**src/rtl/round_robin_tagger.sv**
```systemverilog
`timescale 1ns/1ps
// round_robin_tagger
//   Feeds the tagged multiplexer stage. Each kept element of one untagged stream gets a
//   destination tag; tags rotate round-robin after BURST_LEN kept elements. An element with
//   last set closes the stream. With LAST_BROADCAST the remaining tags are then each sent a
//   dummy last (keep=0, data=0), so every downstream input sees end-of-stream.
//   The output is one registered stage with full throughput.
//
// Ports
//   clk, rst        clock; asynchronous active-high reset
//   in_data/keep/last/valid, in_ready
//                   untagged input stream (ready driven here)
//   out_data/tag/keep/last/valid, out_ready
//                   tagged output stream (ready sampled)
module round_robin_tagger #(
   parameter type         data_t         = logic [31:0],
   parameter int unsigned NUM_TAGS       = 4,
   parameter int unsigned TAG_WIDTH      = 2,
   parameter int unsigned BURST_LEN      = 1,
   parameter int unsigned LAST_BROADCAST = 1
) (
   input  logic                 clk,
   input  logic                 rst,
   input  data_t                in_data,
   input  logic                 in_keep,
   input  logic                 in_last,
   input  logic                 in_valid,
   output logic                 in_ready,
   output data_t                out_data,
   output logic [TAG_WIDTH-1:0] out_tag,
   output logic                 out_keep,
   output logic                 out_last,
   output logic                 out_valid,
   input  logic                 out_ready
);

   localparam int unsigned TW1 = TAG_WIDTH + 1;
   localparam int unsigned BcW = $clog2(BURST_LEN) + 1;
   localparam logic [TW1-1:0] NumTags   = TW1'(NUM_TAGS);
   localparam logic [TW1-1:0] LastFlush = TW1'(NUM_TAGS - 1);
   localparam logic [BcW-1:0] BurstMax  = BcW'(BURST_LEN - 1);
   // A single tag has nobody else to notify, so broadcast degenerates to a plain last.
   localparam bit DoFlush = (LAST_BROADCAST != 0) && (NUM_TAGS > 1);

   if (NUM_TAGS > (1 << TAG_WIDTH) || NUM_TAGS == 0) begin : g_bad_num_tags
      $error("round_robin_tagger: NUM_TAGS must be 1..2**TAG_WIDTH");
   end
   if (BURST_LEN == 0) begin : g_bad_burst_len
      $error("round_robin_tagger: BURST_LEN must be >= 1");
   end

   typedef enum logic [0:0] {StStream, StFlush} state_e;

   state_e               state_q, state_d;
   logic [TAG_WIDTH-1:0] cur_tag_q, cur_tag_d;
   logic [TAG_WIDTH-1:0] base_tag_q, base_tag_d;
   logic [BcW-1:0]       burst_cnt_q, burst_cnt_d;
   logic [TW1-1:0]       flush_cnt_q, flush_cnt_d;
   data_t                out_data_q, out_data_d;
   logic [TAG_WIDTH-1:0] out_tag_q, out_tag_d;
   logic                 out_keep_q, out_keep_d;
   logic                 out_last_q, out_last_d;
   logic                 out_valid_q, out_valid_d;

   logic                 load_ok;
   logic [TW1-1:0]       tag_inc;
   logic [TAG_WIDTH-1:0] next_tag;
   logic [TW1-1:0]       flush_sum;
   logic [TW1-1:0]       flush_tag;

   // Tag arithmetic is one bit wider so the wrap compare/subtract cannot overflow.
   always_comb begin
      tag_inc   = {1'b0, cur_tag_q} + TW1'(1);
      next_tag  = (tag_inc == NumTags) ? '0 : tag_inc[TAG_WIDTH-1:0];
      flush_sum = {1'b0, base_tag_q} + flush_cnt_q;
      flush_tag = (flush_sum >= NumTags) ? (flush_sum - NumTags) : flush_sum;
   end

   always_comb begin
      state_d     = state_q;
      cur_tag_d   = cur_tag_q;
      base_tag_d  = base_tag_q;
      burst_cnt_d = burst_cnt_q;
      flush_cnt_d = flush_cnt_q;
      out_data_d  = out_data_q;
      out_tag_d   = out_tag_q;
      out_keep_d  = out_keep_q;
      out_last_d  = out_last_q;
      out_valid_d = out_valid_q;

      load_ok  = !out_valid_q || out_ready;
      in_ready = load_ok && (state_q == StStream);

      // Register drains unless something new is loaded below.
      if (load_ok) begin
         out_valid_d = 1'b0;
      end

      unique case (state_q)
         StStream: begin
            if (in_valid && in_ready) begin
               if (in_last) begin
                  out_valid_d = 1'b1;
                  out_data_d  = in_data;
                  out_tag_d   = cur_tag_q;
                  out_keep_d  = in_keep;
                  out_last_d  = 1'b1;
                  if (DoFlush) begin
                     base_tag_d  = cur_tag_q;
                     flush_cnt_d = TW1'(1);
                     state_d     = StFlush;
                  end else begin
                     cur_tag_d   = '0;
                     burst_cnt_d = '0;
                  end
               end else if (in_keep) begin
                  out_valid_d = 1'b1;
                  out_data_d  = in_data;
                  out_tag_d   = cur_tag_q;
                  out_keep_d  = 1'b1;
                  out_last_d  = 1'b0;
                  if (burst_cnt_q == BurstMax) begin
                     burst_cnt_d = '0;
                     cur_tag_d   = next_tag;
                  end else begin
                     burst_cnt_d = burst_cnt_q + BcW'(1);
                  end
               end
               // keep=0, last=0: consumed and dropped.
            end
         end
         StFlush: begin
            if (load_ok) begin
               out_valid_d = 1'b1;
               out_data_d  = '0;
               out_tag_d   = flush_tag[TAG_WIDTH-1:0];
               out_keep_d  = 1'b0;
               out_last_d  = 1'b1;
               if (flush_cnt_q == LastFlush) begin
                  cur_tag_d   = '0;
                  burst_cnt_d = '0;
                  state_d     = StStream;
               end else begin
                  flush_cnt_d = flush_cnt_q + TW1'(1);
               end
            end
         end
         default: state_d = StStream;
      endcase
   end

   always_ff @(posedge clk or posedge rst) begin
      if (rst) begin
         state_q     <= StStream;
         cur_tag_q   <= '0;
         base_tag_q  <= '0;
         burst_cnt_q <= '0;
         flush_cnt_q <= '0;
         out_data_q  <= '0;
         out_tag_q   <= '0;
         out_keep_q  <= 1'b0;
         out_last_q  <= 1'b0;
         out_valid_q <= 1'b0;
      end else begin
         state_q     <= state_d;
         cur_tag_q   <= cur_tag_d;
         base_tag_q  <= base_tag_d;
         burst_cnt_q <= burst_cnt_d;
         flush_cnt_q <= flush_cnt_d;
         out_data_q  <= out_data_d;
         out_tag_q   <= out_tag_d;
         out_keep_q  <= out_keep_d;
         out_last_q  <= out_last_d;
         out_valid_q <= out_valid_d;
      end
   end

   assign out_data  = out_data_q;
   assign out_tag   = out_tag_q;
   assign out_keep  = out_keep_q;
   assign out_last  = out_last_q;
   assign out_valid = out_valid_q;

endmodule
```
**config.mk**
```make
export PLATFORM = ihp-sg13g2
export DESIGN_NAME = round_robin_tagger
export DESIGN_NICKNAME = d
export VERILOG_FILES = /design/src/rtl/round_robin_tagger.sv
export SDC_FILE = /design/constraint.sdc
export NUM_CORES = 1
export LEC_CHECK = 0
export BUFFER_PORTS_ARGS = -buffer_cell sg13g2_buf_2
export CORE_UTILIZATION = 47
export CTS_BUF_LIST = sg13g2_buf_2
export CTS_CLUSTER_SIZE = 7
export DETAILED_ROUTE_END_ITERATION = 10
export HOLD_SLACK_MARGIN = 0.03
export PLACE_DENSITY = 0.85
export REMOVE_ABC_BUFFERS = 1
export SETUP_SLACK_MARGIN = 0.2
export SLEW_MARGIN = 10
export SYNTH_ARGS = -nofsm -noshare
export SYNTH_HDL_FRONTEND = slang
export SYNTH_SLANG_ARGS = --single-unit
export TNS_END_PERCENT = 30
```
**constraint.sdc**
```tcl
create_clock -name clk -period 1.2 [get_ports clk]
set_clock_uncertainty 0.05 [all_clocks]
set_input_delay 0.12 -clock clk [delete_from_list [all_inputs] [get_ports clk]]
set_output_delay 0.12 -clock clk [all_outputs]
set_load 0.03 [all_outputs]
```
# [Yosys cells after proc, flatten, opt, wreduce, memory -nomap -nowiden]
# Index checks and enable logic that the tools add are counted.
[totals] ff_bits=46 inputBits=38 out_inout_bits=38 word_cells=89
[op_classes] addsub=5 order_cmp=1 eq_ne=11 muxes=52 bitwise=1 n_reduce_logical=9
[op_table] operator="2-to-1 mux 32 bit" n=4
[op_table] operator="one-hot mux 32 bit (2 select lines)" n=1
[op_table] operator="2-to-1 mux 2 bit" n=12
[op_table] operator="2-to-1 mux 1 bit" n=23
[op_table] operator="2-to-1 mux 3 bit" n=4
[op_table] operator="inequality test 2 bit (second input constant)" n=5
[op_table] operator="one-hot mux 1 bit (2 select lines)" n=5
[op_table] operator="one-hot mux 2 bit (2 select lines)" n=2
[op_table] operator="inequality test 2 x 1 -> 1 bit (second input constant)" n=3
[op_table] operator="one-hot mux 3 bit (2 select lines)" n=1
[op_table] operator="AND reduction 3 bit" n=2
[op_table] operator="AND reduction 6 bit" n=1
[op_table] operator="AND reduction 5 bit" n=1
[op_table] operator="AND reduction 4 bit" n=1
[op_table] operator="adder 2 x 1 -> 3 bit (second input constant)" n=1
[op_table] operator="adder 2 x 3 -> 3 bit" n=1
[op_table] operator="adder 3 x 1 -> 3 bit (second input constant)" n=1
[op_table] operator="== test 3 x 2 -> 1 bit (second input constant)" n=1
[op_table] operator="== test 3 bit (second input constant)" n=1
[op_table] operator=">= comparator 3 bit (second input constant)" n=1
[op_table] operator="inequality test 3 bit (second input constant)" n=1
[op_table] operator="logical AND 1 bit" n=2
[op_table] operator="subtractor 2 x 1 -> 2 bit (second input constant)" n=1
[op_table] operator="adder 1 bit (second input constant)" n=1
[op_table] operator="other kinds (3)" n=3

# [Logic depth before layout (Yosys ltp)]
# Gate-level depths: netlist of run 1.
[logic_depth] ltp_word=8 mapped_depth=6

# [Worst setup path after synthesis of run 1]
# OpenSTA, ideal clock, no wires.
[synth_timing] kind="reg-to-reg" start="reg out_valid_q, in the netlist out_valid" end="reg base_tag_q[0]" arrival_time_ps=879 required_ps=1028 slack_ps=149 path_stages_with_launch=5 cell_sequence="dfrbpq_1 > nor2b_2 > nor2_2 > and3_1 > mux2_1"
[synth_between] elab_chain_len=5
[synth_lines] item="from (decl)" line_no="63" source="logic out_valid_q, out_valid_d;"
[synth_lines] item="from (signal assigned)" line_no="174" source="out_valid_q <= out_valid_d;"
[synth_lines] item="logical NOT 1 bit" line_no="91" source="load_ok = !out_valid_q || out_ready;"
[synth_lines] item="logical OR 1 bit" line_no="91"
[synth_lines] item="logical AND 1 bit" line_no="92" source="in_ready = load_ok && (state_q == StStream);"
[synth_lines] item="named net in_ready" line_no="28" source="output logic in_ready,"
[synth_lines] item="logical AND 1 bit" line_no="101" source="if (in_valid && in_ready) begin"
[synth_lines] item="AND reduction 3 bit (no source line)"
[synth_lines] item="to (signal assigned)" line_no="167" source="base_tag_q <= base_tag_d;"
[synth_lines] item="to (decl)" line_no="56" source="logic [TAG_WIDTH-1:0] base_tag_q, base_tag_d;"
# The timed path passes the listed nets, and every way through them passes these cells.
# A chain may end at the register's enable or synchronous reset.

# [Final worst setup path of run 1]
[layout_timing] start="reg out_valid_q, in the netlist out_valid" end="reg cur_tag_q[0]"
[layout_between] elab_chain_len=6 word_cells_on_any_way=7
[layout_lines] item="logical NOT 1 bit (*)" line_no="91"
[layout_lines] item="logical OR 1 bit (*)" line_no="91"
[layout_lines] item="logical AND 1 bit" line_no="92"
[layout_lines] item="logical AND 1 bit" line_no="101"
[layout_lines] item="inequality test 2 x 1 -> 1 bit (no source line)"
[layout_lines] item="AND reduction 6 bit (no source line) (*)"
[layout_lines] item="to (signal assigned)" line_no="166" source="cur_tag_q <= cur_tag_d;"
[layout_lines] item="to (decl)" line_no="55" source="logic [TAG_WIDTH-1:0] cur_tag_q, cur_tag_d;"
# Every way passes the cells marked *; elsewhere a longest branch is shown, timed or not.

==> results of run 1 <==
## cell type report
cell class / instances / area (um2) / area share (%)
Multi-Input combinational cell: 144 / 1270 / 24.0
Timing Repair Buffer: 146 / 1690 / 31.9
Sequential cell: 45 / 2210 / 41.7
Clock inverter: 3 / 16.3 / 0.308
Inverter: 5 / 29.0 / 0.548
Clock buffer: 9 / 81.6 / 1.54
## worst register-to-register path, stage delays in order, from the launching register on
cell,delay (ns)
dfrbpq_2,0.21
nor2b_2,0.10
buf_8,0.08
buf_2,0.08
or4_2,0.25
mux2_1,0.15
nand2_2,0.04
## what timing repair did
item                                   4_1_cts  5_1_grt
hold buffers                                35        0
pin swaps                                    0        1
setup endpoints to repair                   33       40
setup buffers                                2        4
endpoints found under the hold margin       34        0
gates resized for setup                      6       21
## state kept, by name, summed over array words and instances (netlist names)
signal and cells:
cur_tag_q 2, base_tag_q 2, out_data 32, out_tag 2, flush_cnt_q 3, out_last 1
out_keep 1, out_valid 1, state_q 1
## power by group
group | internal, mW | switching, mW
Combinational | 0.959 | 1.37
Clock | 0.156 | 0.321
Sequential | 2.92 | 0.267
Total | 4.03 | 1.96
## Yosys cell counts
cell | instances | area [um2]
nor2b_2 | 1 | 12.7
nand2_1 | 73 | 530
nor2_2 | 1 | 10.9
a21oi_2 | 1 | 14.5
mux2_1 | 3 | 54.4
o21ai_1 | 38 | 345
buf_16 | 2 | 90.7
buf_4 | 1 | 14.5
nor4_1 | 1 | 10.9
buf_1 | 3 | 21.8
nand3_1 | 3 | 27.2
nand3b_1 | 1 | 12.7
nor2_1 | 1 | 7.26
a21oi_1 | 5 | 45.4
nand2b_1 | 4 | 36.3
and3_1 | 1 | 12.7
nor2b_1 | 1 | 9.07
buf_8 | 6 | 142
a21o_1 | 4 | 50.8
dfrbpq_1 | 45 | 2200
xnor2_1 | 1 | 14.5
nand4_1 | 2 | 21.8
inv_1 | 4 | 21.8
inv_2 | 1 | 7.26
xor2_1 | 2 | 29.0
or4_2 | 1 | 16.3
## metal layers
layer	share of wire [%]	wire [um]
Metal5	0	0
Metal3	41	3430
Metal4	1.3	107
Metal2	57	4770
## worst max path at each step
stage	startpoint	end
after detailed placement	in_last	out_data[16]
after CTS	out_valid	cur_tag_q[0]
after global routing	out_valid	cur_tag_q[0]
after floorplan	state_q	out_last
final	out_valid	cur_tag_q[0]
after global placement	out_valid	out_data[14]
## cells by family after synthesis
kind of cell    after synthesis  synth area share [%]
flops                        45                  58.6
buf+inv                      17                  7.91
simple gates                 90                  18.8
compound gates               48                  12.1
xor+xnor                      3                  1.16
mux                           3                  1.45
==> out/metrics.csv, run 1 <==
stage,metric,value,unit
sta,slew_headroom,91.1,%
sta,hold_slack,0.125,ns
critical_path,reg2reg_depth,6,
grt,grt_pass1_vias,2024,
final_layout,antenna_cells,0,
placed_design,placed_area,4430,um2
power_and_ir_drop,power_leakage,197,nW
critical_path,regToRegEndpoint,cur_tag_q[0],
final_layout,drive_gt1_share,31.8,%
placed_design,io_buffers,75,
route,drc,0,
synth,yosys_register_bits,45,
clock_network,root_buffer,buf_2,
critical_path,slowest_delay,0.25,ns
clock_network,clk-insertion-delay-late,0.25,ns
final_layout,nFillCells,361,
route,wl,8320,um
sta,final-hold-violation-count,0,
power_and_ir_drop,p_total,5.99,mW
synth,synth.distinct_cells,26,
sta,fmax,947,MHz
power_and_ir_drop,power.density,1130,nW/um2
route,num_vias,1883,
critical_path,crit_path_cell_trace,"nor2b_2, buf_8, buf_2, or4_2, mux2_1, nand2_2",
sta,setup_violations,0,
sta,post-route-period-util,88.0,%
placed_design,dpl.hpwl,5820,um
sta,final_max_slew_viol_count,0,
floorplan,fp-row-count,23,
critical_path,path_class,flop to flop,
critical_path,cp-start-kind,flop,
final_layout,final_common_cell,buf_2,
placed_design,place_ws,0.123,ns
final_layout,fin_cells,352,
clock_network,cts_sinks,45,
synth,synthCells,206,
floorplan,die_width,124,um
sta,worst_slack,0.144,ns
placed_design,place_congestion,0.532,
clock_network,numCtsBuffers,9,
route,vias_per_cell,5.35,
final_layout,final_cell_mix,"91 x buf_2, 70 x nand2_1, 43 x dfrbpq_1, 38 x o21ai_1, 35 x dlygate4sd3_1",
placed_design,place_inst,299,
floorplan,coreArea,7720,um2
critical_path,path_buf_inv,2,
synth,synth.yosys.seq_area_share,58.6,%
floorplan,die_h,124,um
critical_path,reg2reg_slack,0.14,ns
power_and_ir_drop,vdd.ir_drop.worst,10600,uV
critical_path,crit_cells,6,
route,avgRoutedWirePerCell,23.6,um
grt,metal4_usage,0,%
clock_network,clk_path_buf_depth,2,
hold_path,whs_path_depth,3,
route,dr.pass1.iters,4,
route,drt_iter0_drc,121,
flow_run,drv_cap,0,
critical_path,timing.rr.start,out_valid,
hold_path,hold_end,state_q,
critical_path,arrival,1.16,ns
critical_path,end_kind,flop,
clock_network,clk_pin_slew,0.07,ns
floorplan,io_pins,76,
grt,grt.busiest_layer,Metal2,
status,outcome,"complete, no violations",
grt,overflow,0,
synth,avgSynthCellArea,18.3,um2
floorplan,start_util,48.7,%
clock_network,htreeDepth,3,
critical_path,worstPathMaxFanout,3,
sta,period_minus_slack,1.06,ns
grt,antenna_found_initial,0,
grt,grt.metal2_usage,20.1,%
hold_path,hold_start,in_valid,
final_layout,fin_area,5290,um2
final_layout,final_util,68.6,%
hold_path,hp-class,input port to flop,
synth,synth_warnings,1,
final_layout,syn2layout_area_growth,40.7,%
final_layout,finalNetCount,389,
grt,use_metal3,10.8,%
floorplan,taps,0,
critical_path,required,1.30,ns
route,final_antenna_net_count,0,
sta,worstMarginPinSlew,0.222,ns
sta,setup_tns,0,ns
critical_path,cp_top_family,simple AND/OR/NAND/NOR gates,
sta,fanout_violations,0,
grt,grt_max_degree,9,
synth,netlist_area,3760,um2
grt,grt_pass1_wl,13000,um
sta,rsz0062_at_grt,yes,
floorplan,dieArea,15500,um2
clock_network,cts_tree,done,
grt,track_usage,7.44,%
critical_path,cp_slowest_cell,or4_2,
(Power assumes the default switching activity.)
==> run 2: changes to the inputs <==
PLACE_DENSITY = 0.79   (was 0.85)
==> out/metrics.csv, run 2 (synthesis gave the netlist of run 1 again) <==
stage,metric,value,unit,change
status,outcome,"complete, no violations",,unchanged
sta,final-hold-violation-count,0,,unchanged
clock_network,cts_tree,done,,unchanged
floorplan,dieArea,15500,um2,unchanged
critical_path,regToRegEndpoint,base_tag_q[1],,was cur_tag_q[0]
placed_design,io_buffers,75,,unchanged
sta,fmax,982,MHz,was 947 MHz
critical_path,reg2reg_slack,0.20,ns,was 0.14 ns
floorplan,coreArea,7720,um2,unchanged
placed_design,placed_area,4410,um2,was 4430 um2
grt,grt_max_degree,9,,unchanged
hold_path,whs_path_depth,3,,unchanged
route,top_layer_used,Metal4,,unchanged
final_layout,largest_reg_flops,32,,unchanged
critical_path,path_class,input port to flop,,was flop to flop
route,drt_iter0_drc,112,,was 121
floorplan,fp-row-count,23,,unchanged
grt,overflow,0,,unchanged
sta,fanout_violations,0,,unchanged
sta,worst_slack,0.181,ns,was 0.144 ns
final_layout,final_util,67.9,%,was 68.6%
floorplan,die_h,124,um,unchanged
critical_path,cp-start-kind,input port,,was flop
floorplan,start_util,48.7,%,unchanged
critical_path,timing.rr.start,out_valid,,unchanged
route,route.layer.metal2.wl,4630,um,was 4770 um
critical_path,arrival,1.10,ns,was 1.16 ns
final_layout,final_cell_mix,"91 x buf_2, 73 x nand2_1, 43 x dfrbpq_1, 38 x o21ai_1, 35 x dlygate4sd3_1",,"was 91 x buf_2, 70 x nand2_1, 43 x dfrbpq_1, 38 x o21ai_1, 35 x dlygate4sd3_1"
power_and_ir_drop,power.density,1120,nW/um2,was 1130 nW/um2
clock_network,clk-insertion-delay-late,0.25,ns,about the same
route,vias_per_cell,5.30,,was 5.35
clock_network,cts_sinks,45,,unchanged
critical_path,required,1.28,ns,was 1.30 ns
route,avgRoutedWirePerCell,23.1,um,was 23.6 um
placed_design,place_ws,0.0750,ns,was 0.123 ns
route,wl_metal3,3350,um,was 3430 um
final_layout,antenna_cells,0,,unchanged
power_and_ir_drop,vdd.ir_drop.worst,11000,uV,was 10600 uV
grt,track_usage,7.11,%,was 7.44%
grt,grt_pass1_wl,12200,um,was 13000 um
critical_path,worstPathMaxFanout,3,,unchanged
route,drc,0,,unchanged
clock_network,clk_pin_slew,0.07,ns,about the same
sta,period_minus_slack,1.02,ns,was 1.06 ns
sta,worstMarginPinSlew,0.224,ns,was 0.222 ns
sta,rsz0062_at_grt,yes,,unchanged
route,num_vias,1851,,was 1883
final_layout,finalNetCount,386,,was 389
clock_network,htreeDepth,3,,unchanged
critical_path,end_kind,flop,,unchanged
final_layout,nFillCells,383,,was 361
route,final_antenna_net_count,0,,unchanged
clock_network,clk_path_buf_depth,2,,unchanged
floorplan,taps,0,,unchanged
sta,final_max_slew_viol_count,0,,unchanged
final_layout,drive_gt1_share,31.5,%,was 31.8%
floorplan,die_width,124,um,unchanged
sta,post-route-period-util,84.9,%,was 88.0%
final_layout,final_common_cell,buf_2,,unchanged
clock_network,root_buffer,buf_2,,unchanged
grt,antenna_found_initial,0,,unchanged
hold_path,hold_end,state_q,,unchanged
flow_run,drv_cap,0,,unchanged
hold_path,hp-class,input port to flop,,unchanged
placed_design,place_congestion,0.501,,was 0.532
route,wl_metal4,93,um,was 107 um
critical_path,reg2reg_depth,5,,was 6
placed_design,dpl.hpwl,5620,um,was 5820 um
power_and_ir_drop,power_leakage,195,nW,was 197 nW
clock_network,numCtsBuffers,9,,unchanged
final_layout,syn2layout_area_growth,39.3,%,was 40.7%
final_layout,fin_area,5240,um2,was 5290 um2
sta,setup_violations,0,,unchanged
route,dr.pass1.iters,4,,unchanged
sta,slew_headroom,91.1,%,about the same
hold_path,hold_start,in_last,,was in_valid
route,wl,8070,um,was 8320 um
grt,grt_pass1_vias,1852,,was 2024
floorplan,io_pins,76,,unchanged
-- run 2: per-layer routing --
metal	track usage, %	vias up
Metal5	0	-
Metal4	0	0
Metal3	10.9	26
Metal2	18.5	827
Metal1	-	998
-- run 2: what timing repair did --
item / CTS / global route
setup buffers: 2 / 8
endpoints found under the hold margin: 34 / 0
pin swaps: 0 / 1
setup endpoints to repair: 34 / 36
hold buffers: 35 / 0
resized for setup: 9 / 13
-- run 2: report_power, final --
group / internal (mW) / switching [mW]
combinational: 0.908 / 1.33
sequential: 2.92 / 0.253
clock: 0.156 / 0.303
-- run 2: worst max-delay path, cell delays in order --
cell and delay (ns):
buf_2 0.06, dlygate4sd3_1 0.36, nand2_1 0.08, dlygate4sd3_1 0.40, o21ai_1 0.08
-- run 2: how the worst max path moves through the flow --
stage	endpoint	cells past startpoint	from
after floorplan	out_last	3	state_q
after global placement	out_data[28]	7	in_last
after detailed placement	out_data[6]	6	out_valid
after CTS	in_ready	4	out_valid
after global routing	in_ready	4	out_valid
final	out_keep	5	in_keep
-- run 2: cell type report --
class	instances	area [um2]	share of cell area (%)
flip-flops and latches	45	2210	42.1
repair buffers	143	1640	31.3
multi-input cells	144	1270	24.2
clock buffers	9	81.6	1.56
inverters	5	29.0	0.554
clock inverters	3	16.3	0.312
-- run 2: per-stage QoR --
step / TNS (ns) / std cells / hold slack (ns) / total power [mW]
2_1_floorplan: -16.37 / 194 / 0.179 / 4.38
3_3_place_gp: 0 / 292 / 0.221 / 5.17
3_5_place_dp: 0 / 292 / 0.225 / 5.22
4_1_cts: 0 / 341 / 0.105 / 5.77
5_1_grt: 0 / 349 / 0.0976 / 6.19
6_report: 0 / 349 / 0.133 / 5.87
==> run 3: changes to the inputs <==
clock period = 0.8 ns   (was 1.2 ns; I/O delays follow)
==> out/metrics.csv, run 3 (synthesis gave the netlist of run 1 again) <==
stage,metric,value,unit,change
status,outcome,finished with violations,,"was complete, no violations"
status,violations,negative setup slack,,
critical_path,slowest_delay,0.26,ns,was 0.40 ns
floorplan,start_util,48.7,%,unchanged
clock_network,numCtsBuffers,9,,unchanged
sta,setup_tns,-6.92,ns,was 0 ns
critical_path,crit_top_cell,buf_1,,was dlygate4sd3_1
sta,rsz0062_at_grt,yes,,unchanged
critical_path,cp_slowest_cell,or4_2,,was dlygate4sd3_1
sta,fmax,969,MHz,
sta,worstMarginPinSlew,0.184,ns,was 0.224 ns
route,dr.pass1.iters,4,,unchanged
final_layout,antenna_cells,0,,unchanged
floorplan,die_width,124,um,unchanged
sta,slew_headroom,92.7,%,was 91.1%
final_layout,largest_reg_flops,32,,unchanged
final_layout,syn2layout_area_growth,65.4,%,was 39.3%
flow_run,drv_cap,0,,unchanged
clock_network,clk_pin_slew,0.07,ns,about the same
final_layout,ff_latch_area,2240,um2,was 2210 um2
grt,overflow,0,,unchanged
grt,grt_max_degree,9,,unchanged
route,wl,9430,um,was 8070 um
floorplan,die_h,124,um,unchanged
power_and_ir_drop,p_total,10.7,mW,was 5.87 mW
route,avgRoutedWirePerCell,24.9,um,was 23.1 um
critical_path,path_buf_inv,2,,was 3
clock_network,root_buffer,buf_2,,unchanged
final_layout,nFillCells,276,,was 383
grt,track_usage,7.31,%,was 7.11%
floorplan,coreArea,7720,um2,unchanged
sta,fanout_violations,0,,unchanged
critical_path,arrival,1.13,ns,was 1.10 ns
final_layout,drive_gt1_share,42.6,%,was 31.5%
power_and_ir_drop,vdd.ir_drop.worst,14800,uV,was 11000 uV
critical_path,cp_top_family,simple AND/OR/NAND/NOR gates,,was buffers and inverters
sta,final_max_slew_viol_count,0,,unchanged
floorplan,taps,0,,unchanged
power_and_ir_drop,power.density,1710,nW/um2,was 1120 nW/um2
clock_network,clk_path_buf_depth,2,,unchanged
final_layout,final_common_cell,buf_2,,unchanged
clock_network,htreeDepth,3,,unchanged
route,num_vias,2016,,was 1851
floorplan,dieArea,15500,um2,unchanged
clock_network,cts_tree,done,,unchanged
placed_design,io_buffers,75,,unchanged
route,vias_per_cell,5.33,,was 5.30
placed_design,dpl.hpwl,5590,um,was 5620 um
sta,worst_slack,-0.232,ns,was 0.181 ns
route,final_antenna_net_count,0,,unchanged
grt,grt_pass1_vias,1923,,was 1852
sta,post-route-period-util,129,%,
clock_network,cts_sinks,45,,unchanged
final_layout,final_cell_mix,"69 x buf_2, 62 x nand2_1, 38 x o21ai_1, 38 x buf_8, 32 x dlygate4sd3_1",,"was 91 x buf_2, 73 x nand2_1, 43 x dfrbpq_1, 38 x o21ai_1, 35 x dlygate4sd3_1"
floorplan,fp-row-count,23,,unchanged
grt,antenna_found_initial,0,,unchanged
grt,grt_pass1_wl,12700,um,was 12200 um
route,drt_iter0_drc,117,,was 112
critical_path,required,0.90,ns,was 1.28 ns
sta,period_minus_slack,1.03,ns,
critical_path,end_kind,flop,,unchanged
sta,setup_violations,46,,was 0
critical_path,path_class,flop to flop,,was input port to flop
critical_path,cp-start-kind,flop,,was input port
route,drc,0,,unchanged
clock_network,clk-insertion-delay-late,0.26,ns,was 0.25 ns
critical_path,worstPathMaxFanout,3,,unchanged
sta,final-hold-violation-count,0,,unchanged
final_layout,finalNetCount,415,,was 386
placed_design,place_congestion,0.496,,was 0.501
floorplan,io_pins,76,,unchanged
critical_path,crit_path_cell_trace,"nor2b_2, buf_1, buf_1, or4_2, mux2_1, nand2_1",,"was buf_2, dlygate4sd3_1, nand2_1, dlygate4sd3_1, o21ai_1"
power_and_ir_drop,power_leakage,168,nW,was 195 nW
hold_path,hp-class,input port to flop,,unchanged
final_layout,multi_input_area,1320,um2,was 1270 um2
-- run 3: where the power goes --
part           total, mW  switching, mW  internal (mW)
clock network      0.703          0.469          0.234
registers           4.92          0.477           4.44
logic               5.03           2.33           2.70
-- run 3: timing repair --
action,4_1_cts,5_1_grt
hold endpoints to repair,33,0
pin swaps,6,28
setup buffers,5,13
hold buffers,32,0
endpoints found under the setup margin,83,83
gates resized for setup,47,68
-- run 3: worst paths after layout --
kind | slack [ns] | startpoint | endpoint | cells after the start
worst max-delay path | -0.23 | out_valid | cur_tag_q[0] | 6
min in group asynchronous | 0.10 | rst | out_data[5] | 3
worst max register to register | -0.23 | out_valid | cur_tag_q[0] | 6
worst min register to register | 0.24 | out_data[3] | out_data[3] | 2
max in group asynchronous | 0.40 | rst | out_data[3] | 4
worst min-delay path | 0.05 | in_valid | out_valid | 4
-- run 3: metal layers --
metal / track usage (%) / wire, um
Metal2: 19.5 / 5680
Metal3: 10.9 / 3510
Metal4: 0 / 241
Metal5: 0 / 0
-- run 3: layout make-up --
type | instances | share of cell area (%)
multi-input combinational | 144 | 21.3
timing repair buffer | 172 | 40.8
inverter | 5 | 0.466
clock buffer | 9 | 1.31
sequential | 45 | 35.9
clock inverter | 3 | 0.262
-- run 3: worst register-to-register path: stages (launching register included) --
cell and delay, ns:
dfrbpq_1 0.19, nor2b_2 0.09, buf_1 0.07, buf_1 0.07, or4_2 0.26, mux2_1 0.16, nand2_1 0.05
-- run 3: through the flow --
step           setup WS [ns]  cell area [um2]  hold WS, ns  util [%]  std cells
2_1_floorplan         -0.892             3490        0.139         -        194
3_3_place_gp          -0.151             4710        0.203      61.0        316
3_5_place_dp          -0.173             4710        0.206      61.0        316
4_1_cts               -0.179             5680       0.0174      73.6        365
5_1_grt               -0.285             6220       0.0397      80.6        378
6_report              -0.232             6220       0.0495      80.6        378
